$ cat src/rtl/lc3b_types_pkg.sv
// Shared LC-3b pipeline types: machine word, fetch FSM states and the IF/ID
// stage-register payload.
package lc3b_types;

    typedef logic [15:0] lc3b_word;

    typedef enum logic [1:0] {
        FETCH   = 2'd0,
        HOLD    = 2'd1,
        DISCARD = 2'd2
    } lc3b_fetch_state;

    typedef struct packed {
        logic     valid;
        lc3b_word ir;
        lc3b_word pc;
    } lc3b_if_id;

    localparam lc3b_word PC_STEP = 16'd2;

    // Sequential PC; wraps modulo 2^16 (16'hFFFE -> 16'h0000).
    function automatic lc3b_word pc_next(input lc3b_word pc);
        return pc + PC_STEP;
    endfunction

endpackage

$ cat src/rtl/lc3b_fetch_stage_if_id_register.sv
// Flush/stall/load pipeline register between two stages. A flush clears only
// the valid bit; a cycle with neither stall nor load also empties the slot.
module if_id_register
    import lc3b_types::*;
(
    input  logic      clk,
    input  logic      rst_n,
    input  logic      flush,
    input  logic      stall,
    input  logic      load,
    input  lc3b_if_id d,
    output lc3b_if_id q
);

    always_ff @(posedge clk or negedge rst_n) begin
        if (!rst_n) begin
            q <= '0;
        end else if (flush) begin
            q.valid <= 1'b0;
        end else if (stall) begin
            q <= q;
        end else if (load) begin
            q <= d;
        end else begin
            q.valid <= 1'b0;
        end
    end

endmodule

$ cat src/rtl/lc3b_fetch_stage.sv
// LC-3b instruction-fetch stage: owns the PC, runs the imem read/resp
// handshake and feeds the IF/ID register, honouring stalls and redirects.
module lc3b_fetch_stage
    import lc3b_types::*;
#(
    parameter lc3b_word RESET_PC = 16'h0000
)
(
    input  logic        clk,
    input  logic        rst_n,
    output logic [15:0] imem_address,
    output logic        imem_read,
    input  logic        imem_resp,
    input  logic [15:0] imem_rdata,
    input  logic        stall_in,
    input  logic        redirect_valid,
    input  logic [15:0] redirect_pc,
    output logic        if_id_valid,
    output logic [15:0] if_id_ir,
    output logic [15:0] if_id_pc
);

    lc3b_fetch_state state, state_d;
    lc3b_word        pc, pc_d;
    lc3b_word        hold_ir, hold_ir_d;
    lc3b_word        pending_pc, pending_pc_d;
    logic            load;
    logic            if_id_free;
    logic            if_id_stall;
    lc3b_if_id       if_id_d, if_id_q;

    assign if_id_free = !if_id_q.valid || !stall_in;

    // An empty slot never needs holding, so a stall only freezes live contents;
    // otherwise a word accepted while the slot is empty would be lost.
    assign if_id_stall = stall_in && if_id_q.valid;

    always_ff @(posedge clk or negedge rst_n) begin
        if (!rst_n) begin
            state      <= FETCH;
            pc         <= RESET_PC;
            hold_ir    <= '0;
            pending_pc <= '0;
        end else begin
            state      <= state_d;
            pc         <= pc_d;
            hold_ir    <= hold_ir_d;
            pending_pc <= pending_pc_d;
        end
    end

    always_comb begin
        state_d       = state;
        pc_d          = pc;
        hold_ir_d     = hold_ir;
        pending_pc_d  = pending_pc;
        load          = 1'b0;
        if_id_d.valid = 1'b1;
        if_id_d.ir    = imem_rdata;
        if_id_d.pc    = pc_next(pc);
        case (state)
            FETCH: begin
                if (imem_resp) begin
                    if (redirect_valid) begin
                        pc_d = redirect_pc;
                    end else if (if_id_free) begin
                        load = 1'b1;
                        pc_d = pc_next(pc);
                    end else begin
                        hold_ir_d = imem_rdata;
                        state_d   = HOLD;
                    end
                end else if (redirect_valid) begin
                    // Address must stay put until the outstanding read returns.
                    pending_pc_d = redirect_pc;
                    state_d      = DISCARD;
                end
            end
            HOLD: begin
                if (redirect_valid) begin
                    pc_d    = redirect_pc;
                    state_d = FETCH;
                end else if (!stall_in) begin
                    load       = 1'b1;
                    if_id_d.ir = hold_ir;
                    pc_d       = pc_next(pc);
                    state_d    = FETCH;
                end
            end
            DISCARD: begin
                if (redirect_valid) begin
                    pending_pc_d = redirect_pc;
                end
                if (imem_resp) begin
                    pc_d    = redirect_valid ? redirect_pc : pending_pc;
                    state_d = FETCH;
                end
            end
            default: begin
                state_d = FETCH;
            end
        endcase
    end

    always_comb begin
        imem_read    = rst_n && (state != HOLD);
        imem_address = pc;
    end

    if_id_register u_if_id (
        .clk   (clk),
        .rst_n (rst_n),
        .flush (redirect_valid),
        .stall (if_id_stall),
        .load  (load),
        .d     (if_id_d),
        .q     (if_id_q)
    );

    assign if_id_valid = if_id_q.valid;
    assign if_id_ir    = if_id_q.ir;
    assign if_id_pc    = if_id_q.pc;

endmodule

$ cat config.mk
export PLATFORM = ihp-sg13g2
export DESIGN_NAME = lc3b_fetch_stage
export DESIGN_NICKNAME = d
export VERILOG_FILES = /design/src/rtl/lc3b_types_pkg.sv /design/src/rtl/lc3b_fetch_stage_if_id_register.sv /design/src/rtl/lc3b_fetch_stage.sv
export SDC_FILE = /design/constraint.sdc
export NUM_CORES = 1
export LEC_CHECK = 0
export BUFFER_PORTS_ARGS = -buffer_cell sg13g2_buf_2
export CAP_MARGIN = 20
export CORE_AREA = 18 18 163 166
export CTS_CLUSTER_SIZE = 4
export DETAILED_ROUTE_END_ITERATION = 8
export DIE_AREA = 0 0 181 184
export REMOVE_ABC_BUFFERS = 1
export SETUP_SLACK_MARGIN = 0.05
export SLEW_MARGIN = 20
export SYNTH_ARGS = -nofsm -noshare
export SYNTH_HDL_FRONTEND = slang
export SYNTH_SLANG_ARGS = --single-unit
$ cat constraint.sdc
create_clock -name clk -period 1.8 [get_ports clk]
set_clock_uncertainty 0.05 [all_clocks]
set_input_delay 0.09 -clock clk [delete_from_list [all_inputs] [get_ports clk]]
set_output_delay 0.09 -clock clk [all_outputs]
set_load 0.01 [all_outputs]
==> impl_results.md, run 1 <==
* Top-Level Pins at between 80 and 90
* Final routed DRC violation total at 0
* I/O Buffers at 86
* Total CTS buffers at 17
* Rel. slew slack at 0.8378
* Initial antenna violation count at 0
* CP Data Arrival Time at 1.67 ns
* Share of layout cells above drive strength 1 at 0.2064
* Total grt overflow at 0
* Sequential-to-total area share from yosys stat at 0.5664
* Yosys reg bits at 83
* Ranking of synthesized cells by area: dfrbpq_1 (57%), mux2_1 (18%), o21ai_1 (5.1%)
* Worst path max stage delay at about 0.42 ns
* Period Utilization, post-route at 0.8576
* Warnings from Yosys at 1
* Clock Path Buffers at 2
* Synth cell count leaders: dfrbpq_1 (83), mux2_1 (70), o21ai_1 (40)
* Cells after DPL at between 400 and 500
* HP Class: input pin to flip-flop
* Hold buffers post-CTS at 35
* Clock Power Share at 0.325
* Post-synth top area share at 0.5664
* Antenna viol nets, final at 0
* # Taps at 0
* Routed vias at about 3100
* Antenna fix cells at 0
* Max-fanout violation count at 1
* Gr usage total at 0.06021
* Final std cells w/o fill at ~530
* Total power at about 6000 µW
* Worst Hold Slack at ~0.044 ns
* Largest net degree at the start of global routing at 17
* Worst-path maximum fanout at 6
* Root Buffer Master: buf_8
* Crit end category: flip-flop
* Psw at roughly 1200 µW
* GPL Wtd Cong at 0.5312
* Mapped Cells at ~350
* CTS H-tree depth at 4
* Top delay family on crit path: simple AND/OR/NAND/NOR gates
* Switching Share at 0.1961
* DP HPWL at about 11000 µm
* Max-slew violations at 0
* Ys flop type: dfrbpq_1
* Required @ worst endpoint at ~1.9 ns
* CTS sink cnt at 83
* Core ar. at 20750 µm²
* Clk Latency, worst-skew pair at 0.29 ns
* Pwr per Cell Area at about 630 nW/µm²
* Vias per cell at slightly below 6
* Maximum clock frequency at 647.8 MHz
* Pleak at just under 0.8 µW
* Most frequent cell after synthesis: dfrbpq_1
* Initial Util at 0.3460
* Clk slew on worst S/H paths at 0.03 ns
* Net count, final at around 550
* First-pass GRT wire length at 22590 µm
* Post-layout min period at 1.544 ns
* CP bufs+invs at 0
* Setup bufs post-CTS at 0
* Synth cell types at 27
* Internal power at around 4800 µW
* Peak supply drop at between 8 and 9 mV
* Slew @ Worst Pin at ~0.41 ns
* Final hold vios at 0
* Die Width at around 180 µm
* WL final at roughly 15000 µm
* Critical-path cell list: nand4_1, nor4_1, nand3b_1, a21oi_1, a21o_1
* Slowest stage cell on the critical path: nor4_1
* 1st-iter DRT viols at 125
* Drt wl/cell at 27.50 µm
* Status: finished, violations left
* Comb pwr share at 0.143
* Std cell rows at 38
* Vias in the first global route at approximately 3400
* Synthesis-to-layout area growth at 32.68%
* Syn_area_per_cell at 20.34 µm²
* Die Height at 184 µm
* Setup CP Type: flip-flop to flip-flop
* Seq pwr share at 0.532
* Post_cts resized at 0
* Endpoints failing setup at 0
* Cell area after synthesis at a little over 7000 µm²
* CTS tree: built
* Worst setup SP type: flip-flop
* Die area at 33300 µm²
* Failing checks: max-fanout violations
* First drt pass iteration count at 5
* Synth area leader: dfrbpq_1
* Max cap viols at 0
* RSZ-0062 raised after global routing: no
-- state kept, by name, indices dropped and copies added, names as in the netlist --
name / count
hold_ir: 16
imem_address: 16
pending_pc: 16
u_if_id.q: 33
state: 2
-- placed cells by master (no fill, tap or decap) --
cell and count:
xor2_1 2, nor4_2 1, buf_2 89, and2_1 6, a221oi_1 1, nand3_1 10
nor2_2 1, or2_1 2, nor2_1 6, a21o_1 3, a21oi_1 9, dlygate4sd3_1 35
a22oi_1 13, dfrbpq_1 83, and4_1 3, nand2b_1 14, nand2_1 29, nand3b_1 3
buf_16 16, nor3_1 2, nor2b_1 4, buf_8 1, mux2_1 70, nor3_2 1
buf_1 42, inv_1 26, xnor2_1 12, nor4_1 2, o21ai_1 40, nand4_1 2
-- layout make-up --
| cell class | instances | area (µm²) |
|---|---|---|
| multi-input combinational | 236 | 2885 |
| fill | 1204 | 11230 |
| clock inverter | 13 | 70.76 |
| clock buffer | 17 | 749.3 |
| timing repair buffer | 166 | 1684 |
| sequential | 83 | 4066 |
| inverter | 13 | 70.76 |
-- power by group through the flow --
stage	Clock, µW	Sequential, µW	Combinational (µW)
floorplan	0	3240	379
global placement	0	3200	813
detailed placement	0	3220	818
CTS	1980	3200	874
global route	2060	3240	948
finish	1960	3200	863
-- metrics by stage --
| step | utilization | TNS, ns | setup WS, ns | cell area [µm²] |
|---|---|---|---|---|
| global placement | 0.3919 | 0 | 0.3333 | 8134 |
| floorplan | - | -5.713 | -0.2027 | 7022 |
| global route | 0.4590 | 0 | 0.06663 | 9526 |
| finish | 0.4590 | 0 | 0.2563 | 9526 |
| detailed placement | 0.3919 | 0 | 0.2936 | 8134 |
| CTS | 0.4590 | 0 | 0.2677 | 9526 |
-- routing by layer --
layer | global-route usage | up-vias | wire, µm | part of all wire
Metal4 | 0.0008206 | 0 | 283 | 0.019
Metal5 | 0 | - | 0 | 0
Metal3 | 0.09430 | 38 | 6545 | 0.45
Metal1 | - | 1649 | - | -
Metal2 | 0.1532 | 1439 | 7691 | 0.53
-- logic make-up after synthesis --
family | count (synthesis) | synth area share
DFF | 83 | 0.5664
muxes | 70 | 0.1769
and+or+nand+nor | 86 | 0.1077
buffers and inverters | 34 | 0.03184
xor gates and xnor gates | 14 | 0.02831
AOI/OAI and AO/OA | 66 | 0.08889
-- worst paths after layout --
path / start / endpoint / slack, ns / cells past startpoint
worst max register to register: imem_address[6] / imem_address[15] / 0.26 / 5
worst min register to register: u_if_id.q[11] / u_if_id.q[11] / 0.23 / 2
max in group asynchronous: rst_n / pending_pc[14] / 0.78 / 4
min in group asynchronous: rst_n / u_if_id.q[9] / 0.36 / 2
worst min-delay path: redirect_valid / state[1] / 0.04 / 3
worst max-delay path: imem_address[6] / imem_address[15] / 0.26 / 5
-- tightest hold or removal path, stage by stage --
cell    delay, ns
buf_2        0.10
nor2_1       0.07
nor2_1       0.06
No activity file was read; power rests on OpenSTA's default activity.
==> run 2: changes to the inputs <==
--- a/config.mk
+++ b/config.mk
@@ -6,11 +6,11 @@
 export NUM_CORES = 1
 export LEC_CHECK = 0
 export BUFFER_PORTS_ARGS = -buffer_cell sg13g2_buf_2
-export CAP_MARGIN = 20
-export CORE_AREA = 18 18 163 166
+export CORE_AREA = 20 20 165 168
+export CTS_BUF_LIST = sg13g2_buf_4
 export CTS_CLUSTER_SIZE = 4
 export DETAILED_ROUTE_END_ITERATION = 8
-export DIE_AREA = 0 0 181 184
+export DIE_AREA = 0 0 185 188
 export REMOVE_ABC_BUFFERS = 1
 export SETUP_SLACK_MARGIN = 0.05
 export SLEW_MARGIN = 20
==> run 2 against run 1 <==
  * The run still ends with max-fanout violations unresolved
  * Non-clock buffer count up 2
  * Count of clock-buffer cells in the layout unchanged
  * Routed wire length hardly changed
  * Utilization shrank 2.4 points
  * Sequential share of layout area grew 2.3 points
  * Die area grew 4.4%
  * Global-route usage down 0.33 points
  * Flip-flop and latch count did not move
  * Power is 19% lower
  * Via count is 1.5% higher
  * Register-to-register slack about the same
  * Fmax down 0.16%
==> impl_results.md, run 2 (same netlist as run 1, synthesis figures left out) <==
* Clk Latency, worst-skew pair at 0.29 ns (about the same)
* Initial antenna violation count at 0 (unchanged)
* Pwr per Cell Area at 537.7 nW/µm² (-15%)
* Rel. slew slack at 0.8548 (+0.01706)
* Critical-path cell list: nand3_1, nor4_2, and4_1, a221oi_1, o21ai_1
* Worst-path maximum fanout at 8 (+2)
* Comb pwr share at 0.177 (+0.034)
* Total power at 4857 µW (-19%)
* Max cap viols at 0 (unchanged)
* Metal4 Usage GRT at 0 (-0.0008206)
* Grt Metal2 use at 0.1387 (-0.01448)
* Gr usage total at 0.05687 (-0.003331)
* Worst setup SP type: flip-flop
* DP HPWL at 11300 µm (about the same)
* Vias in the first global route at 3402 (-0.29%)
* Top delay family on crit path: simple AND/OR/NAND/NOR gates
* Pleak at 0.7842 µW (+1.0%)
* Peak supply drop at 8.881 mV (-0.75%)
* Core ar. at 20750 µm² (unchanged)
* Synthesis-to-layout area growth at 25.83%
* Endpoints failing setup at 0 (unchanged)
* Commonest cells after routing, fill and taps aside: buf_2 (92), dfrbpq_1 (83), mux2_1 (70), buf_1 (42), o21ai_1 (40)
* Worst Hold Slack at 0.05478 ns (+0.01045 ns)
* Worst R2R Start: imem_address[1]
* Maximum clock frequency at 646.7 MHz (-0.16%)
* RSZ-0062 raised after global routing: no
* CTS H-tree depth at 4 (unchanged)
* # Taps at 0 (unchanged)
* Final instance area at 9034 µm² (-5.2%)
* Final hold vios at 0 (unchanged)
* CTS sink cnt at 83 (unchanged)
* Share of layout cells above drive strength 1 at 0.2113 (+0.004881)
* Required @ worst endpoint at 1.91 ns (-0.02 ns)
* Grt Metal3 use at 0.09325 (-0.001058)
* Layout fillers at 1259 (+4.6%)
* CTS tree: built
* Total grt overflow at 0 (unchanged)
* Net count, final at 556 (+0.36%)
* Die area at 34780 µm² (+4.4%)
* Largest register FFs at 33 (unchanged)
* I/O Buffers at 86 (unchanged)
* Max-fanout violation count at 1 (unchanged)
* GPL Wtd Cong at 0.4831 (-9.1%)
* Internal power at 3844 µW (-21%)
* Top-Level Pins at 87 (unchanged)
* Vias per cell at 5.987 (+1.1%)
* Most crowded layer after global routing: Metal2
* Switching Share at 0.2085 (+0.01241)
* Clock Power Share at 0.167 (-0.158)
* Post-layout min period at 1.546 ns (+0.002511 ns)
* Psw at 1013 µW (-14%)
* Worst path max stage delay at 0.37 ns (-0.05 ns)
* 1st-iter DRT viols at 109 (-13%)
* Max-slew violations at 0 (unchanged)
* Std cell rows at 38 (unchanged)
* Antenna fix cells at 0 (unchanged)
* CP Launch Point: imem_address[1]
* Slew @ Worst Pin at 0.3640 ns (-0.04278 ns)
* Status: finished, violations left
* Final routed DRC violation total at 0 (unchanged)
* Routed vias at 3173 (+1.5%)
* Drt wl/cell at 27.38 µm (-0.43%)
* CP bufs+invs at 0 (unchanged)
* Crit end category: flip-flop
* Setup CP Type: flip-flop to flip-flop
* WL final at 14510 µm (about the same)
* Min-delay src: redirect_valid
* Clk slew on worst S/H paths at 0.05 ns (+0.02 ns)
* Dpl cell area at 8161 µm² (+0.33%)
* First drt pass iteration count at 4 (-1)
* First-pass GRT wire length at 22350 µm (-1.1%)
* Post_cts resized at 0 (unchanged)
* Clock Path Buffers at 2 (unchanged)
* Die Height at 188 µm (+2.2%)
* Most common cell after layout, fill and taps aside: buf_2
* Root Buffer Master: buf_4
* Total CTS buffers at 17 (unchanged)
* Initial Util at 0.3460 (unchanged)
* Top reg by flops: u_if_id.q
* Seq pwr share at 0.656 (+0.124)
* Antenna viol nets, final at 0 (unchanged)
* Largest net degree at the start of global routing at 17 (unchanged)
* Die Width at 185 µm (+2.2%)
* CP Data Arrival Time at 1.65 ns (-0.02 ns)
* Failing checks: max-fanout violations
* Period Utilization, post-route at 0.8590 (+0.001395)
* Slowest stage cell on the critical path: nor4_2
* HP Class: input pin to flip-flop
[run 2: power groups by stage]
stage	clock network, µW	registers [µW]	logic [µW]
floorplan	0	3240	379
global placement	0	3200	819
detailed placement	0	3220	824
CTS	829	3190	878
global route	910	3220	950
finish	810	3190	859
[run 2: per-stage QoR]
stage	setup TNS, ns	std cells	setup slack [ns]	utilization
finish	0	530	0.2538	0.4353
global route	0	530	0.07076	0.4353
CTS	0	530	0.2435	0.4353
detailed placement	0	466	0.2644	0.3933
global placement	0	466	0.3143	0.3933
floorplan	-5.713	332	-0.2027	-
[run 2: final timing paths]
check	to	slack, ns	depth (start not counted)
hold reg to reg	u_if_id.q[10]	0.24	2
setup reg to reg	imem_address[14]	0.25	5
hold / removal	state[0]	0.05	4
min in group asynchronous	imem_address[10]	0.10	2
max in group asynchronous	pending_pc[3]	1.22	3
setup / recovery	imem_address[14]	0.25	5
[run 2: layout make-up]
type                       instances  area (µm²)  share of cell area
sequential                        83        4066              0.4501
multi-input combinational        236        2885              0.3193
timing repair buffer             168        1695              0.1876
clock buffer                      17       246.8             0.02731
clock inverter                    13       70.76            0.007833
inverter                          13       70.76            0.007833
[run 2: timing repair]
item | CTS | global route
hold buffers | 34 | 0
setup buffers | 0 | 0
endpoints found under the hold margin | 36 | 0
[run 2: per-layer routing]
layer,vias to the layer above,wire length (µm)
Metal5,-,0
Metal3,30,6704
Metal1,1645,-
Metal4,0,229
Metal2,1498,7578
[run 2: tightest hold or removal path: stages]
cell and delay (ns):
buf_2 0.11, nor2b_1 0.07, nand2b_1 0.04, nand2b_1 0.05
==> run 3: changes to the inputs <==
--- a/config.mk
+++ b/config.mk
@@ -7,7 +7,7 @@
 export LEC_CHECK = 0
 export BUFFER_PORTS_ARGS = -buffer_cell sg13g2_buf_2
 export CORE_AREA = 20 20 165 168
-export CTS_BUF_LIST = sg13g2_buf_4
+export CTS_BUF_LIST = sg13g2_buf_16
 export CTS_CLUSTER_SIZE = 4
 export DETAILED_ROUTE_END_ITERATION = 8
 export DIE_AREA = 0 0 185 188
==> run 3 against run 2 <==
  * The run still ends with max-fanout violations unresolved
  * Sequential power barely moved
  * Clock power grew 150%
  * Via count shrank 4.3%
  * Utilization is 0.070 points lower
  * Die area stayed put
  * Power up 24%
  * Combinational power fell by 5.5%
  * Sequential share of layout area increased by 0.072 points
  * Hold slack got worse by 0.031 ns
  * First-iteration DRC count decreased by 8.3%
  * Global-route usage fell by 0.15 points
  * Largest power group unchanged
==> impl_results.md, run 3 (same netlist as run 1, synthesis figures left out) <==
* Status: finished, violations left
* Failing checks: max-fanout violations
* HP Class: input pin to flip-flop
* CTS sink cnt at 83 (unchanged)
* GPL Wtd Cong at 0.4831 (unchanged)
* CTS tree: built
* DP HPWL at 11300 µm (unchanged)
* Peak supply drop at 6.125 mV (-31%)
* Synthesis-to-layout area growth at 25.63%
* Die area at 34780 µm² (unchanged)
* Antenna fix cells at 0 (unchanged)
* Share of layout cells above drive strength 1 at 0.2254 (+0.01403)
* Post-layout min period at 1.580 ns (+0.03349 ns)
* Drt wl/cell at 28.32 µm (+3.4%)
* Total CTS buffers at 17 (unchanged)
* Final routed DRC violation total at 0 (unchanged)
* Crit end category: flip-flop
* Worst setup SP type: flip-flop
* CP Data Arrival Time at 1.61 ns (-0.04 ns)
* Most common cell after layout, fill and taps aside: buf_2
* Worst Hold Slack at 0.02412 ns (-0.03065 ns)
* Cells after DPL at 466 (unchanged)
* Core ar. at 20750 µm² (unchanged)
* Largest register FFs at 33 (unchanged)
* 1st-iter DRT viols at 100 (-8.3%)
* Pleak at 0.7932 µW (+1.1%)
* CTS H-tree depth at 4 (unchanged)
* Total grt overflow at 0 (unchanged)
* Antenna viol nets, final at 0 (unchanged)
* First drt pass iteration count at 4 (unchanged)
* Initial Util at 0.3460 (unchanged)
* Pwr per Cell Area at 665.8 nW/µm² (+24%)
* Vias in the first global route at 3236 (-4.9%)
* Setup TNS at 0 ns (unchanged)
* Initial antenna violation count at 0 (unchanged)
* Max-fanout violation count at 1 (unchanged)
* Register area at 4066 µm² (unchanged)
* Max-slew violations at 0 (unchanged)
* Net count, final at 523 (-5.9%)
* WL final at 14070 µm (-3.0%)
* Slew @ Worst Pin at 0.4278 ns (+0.06376 ns)
* RSZ-0062 raised after global routing: no
* Max cap viols at 0 (unchanged)
* Std cell rows at 38 (unchanged)
* Final hold vios at 0 (unchanged)
* Clk slew on worst S/H paths at 0.02 ns (-0.03 ns)
* Largest net degree at the start of global routing at 17 (unchanged)
* # Taps at 0 (unchanged)
* Die Height at 188 µm (unchanged)
* Rel. slew slack at 0.8294 (-0.02543)
* Commonest cells after routing, fill and taps aside: buf_2 (92), dfrbpq_1 (83), mux2_1 (70), buf_1 (42), o21ai_1 (40)
* Required @ worst endpoint at 1.83 ns (-0.08 ns)
* Endpoints failing setup at 0 (unchanged)
* Final std cells w/o fill at 497 (-6.2%)
* I/O Buffers at 86 (unchanged)
* Setup CP Type: flip-flop to flip-flop
* Worst-path maximum fanout at 7 (-1)
* Multi-input logic area at 2885 µm² (unchanged)
* Maximum clock frequency at 633.0 MHz (-2.1%)
* Top-Level Pins at 87 (unchanged)
* Clock Path Buffers at 2 (unchanged)
* Layout fillers at 1248 (-0.87%)
* First-pass GRT wire length at 21680 µm (-3.0%)
* Routed vias at 3035 (-4.3%)
* Root Buffer Master: buf_16
* Top reg by flops: u_if_id.q
* Gr usage total at 0.05538 (-0.001491)
* Period Utilization, post-route at 0.8776 (+0.01861)
* Vias per cell at 6.107 (+2.0%)
* Clk Latency, worst-skew pair at 0.21 ns (-0.08 ns)
* Die Width at 185 µm (unchanged)
## run 3: changes by cell type in the layout (fill, tap and decap cells not counted)
cell           change
dlygate4sd3_1     -33
buf_4             -17
buf_16            +17
## run 3: final timing paths
kind	from	end	depth (start not counted)	slack [ns]
min in group asynchronous	rst_n	hold_ir[14]	2	0.17
hold / removal	imem_rdata[10]	hold_ir[10]	2	0.02
setup reg to reg	imem_address[6]	imem_address[14]	5	0.22
hold reg to reg	u_if_id.q[10]	u_if_id.q[10]	2	0.23
max in group asynchronous	rst_n	pending_pc[3]	3	1.14
setup / recovery	imem_address[6]	imem_address[14]	5	0.22
## run 3: what timing repair did
item	in CTS	in global routing
hold endpoints to repair	1	0
gates resized for setup	0	0
setup buffers	0	0
hold buffers	1	0
endpoints found under the setup margin	0	0
## run 3: cell type report
class / count / area share
clock buffers: 17 / 0.08550
repair buffers: 135 / 0.1281
multi-input cells: 236 / 0.3199
clock inverters: 13 / 0.007846
flip-flops and latches: 83 / 0.4508
inverters: 13 / 0.007846
## run 3: report_power, final
| group | switching, µW | internal [µW] | total [µW] |
|---|---|---|---|
| sequential | 171 | 3030 | 3200 |
| combinational | 388 | 424 | 812 |
| clock | 610 | 1380 | 1990 |
| total | 1170 | 4840 | 6010 |
## run 3: layer usage
| layer | vias up | GRT usage | wire length, µm |
|---|---|---|---|
| Metal1 | 1585 | - | - |
| Metal2 | 1406 | 0.1335 | 7319 |
| Metal3 | 41 | 0.09204 | 6580 |
| Metal5 | - | 0 | 14 |
| Metal4 | 3 | 0 | 159 |
## run 3: worst max-delay path, cell delays in order (launching register included)
cell and delay, ns:
dfrbpq_1 0.23, nand4_1 0.40, nor4_2 0.38, and4_1 0.24, a221oi_1 0.04, o21ai_1 0.10
## run 3: stage by stage
stage | setup slack [ns] | power (µW) | utilization | cell area, µm²
2_1_floorplan | -0.2027 | 3615 | - | 7022
3_3_place_gp | 0.3143 | 4019 | 0.3933 | 8161
3_5_place_dp | 0.2644 | 4044 | 0.3933 | 8161
4_1_cts | 0.2410 | 6054 | 0.4346 | 9019
5_1_grt | 0.08512 | 6231 | 0.4346 | 9019
6_report | 0.2203 | 6005 | 0.4346 | 9019
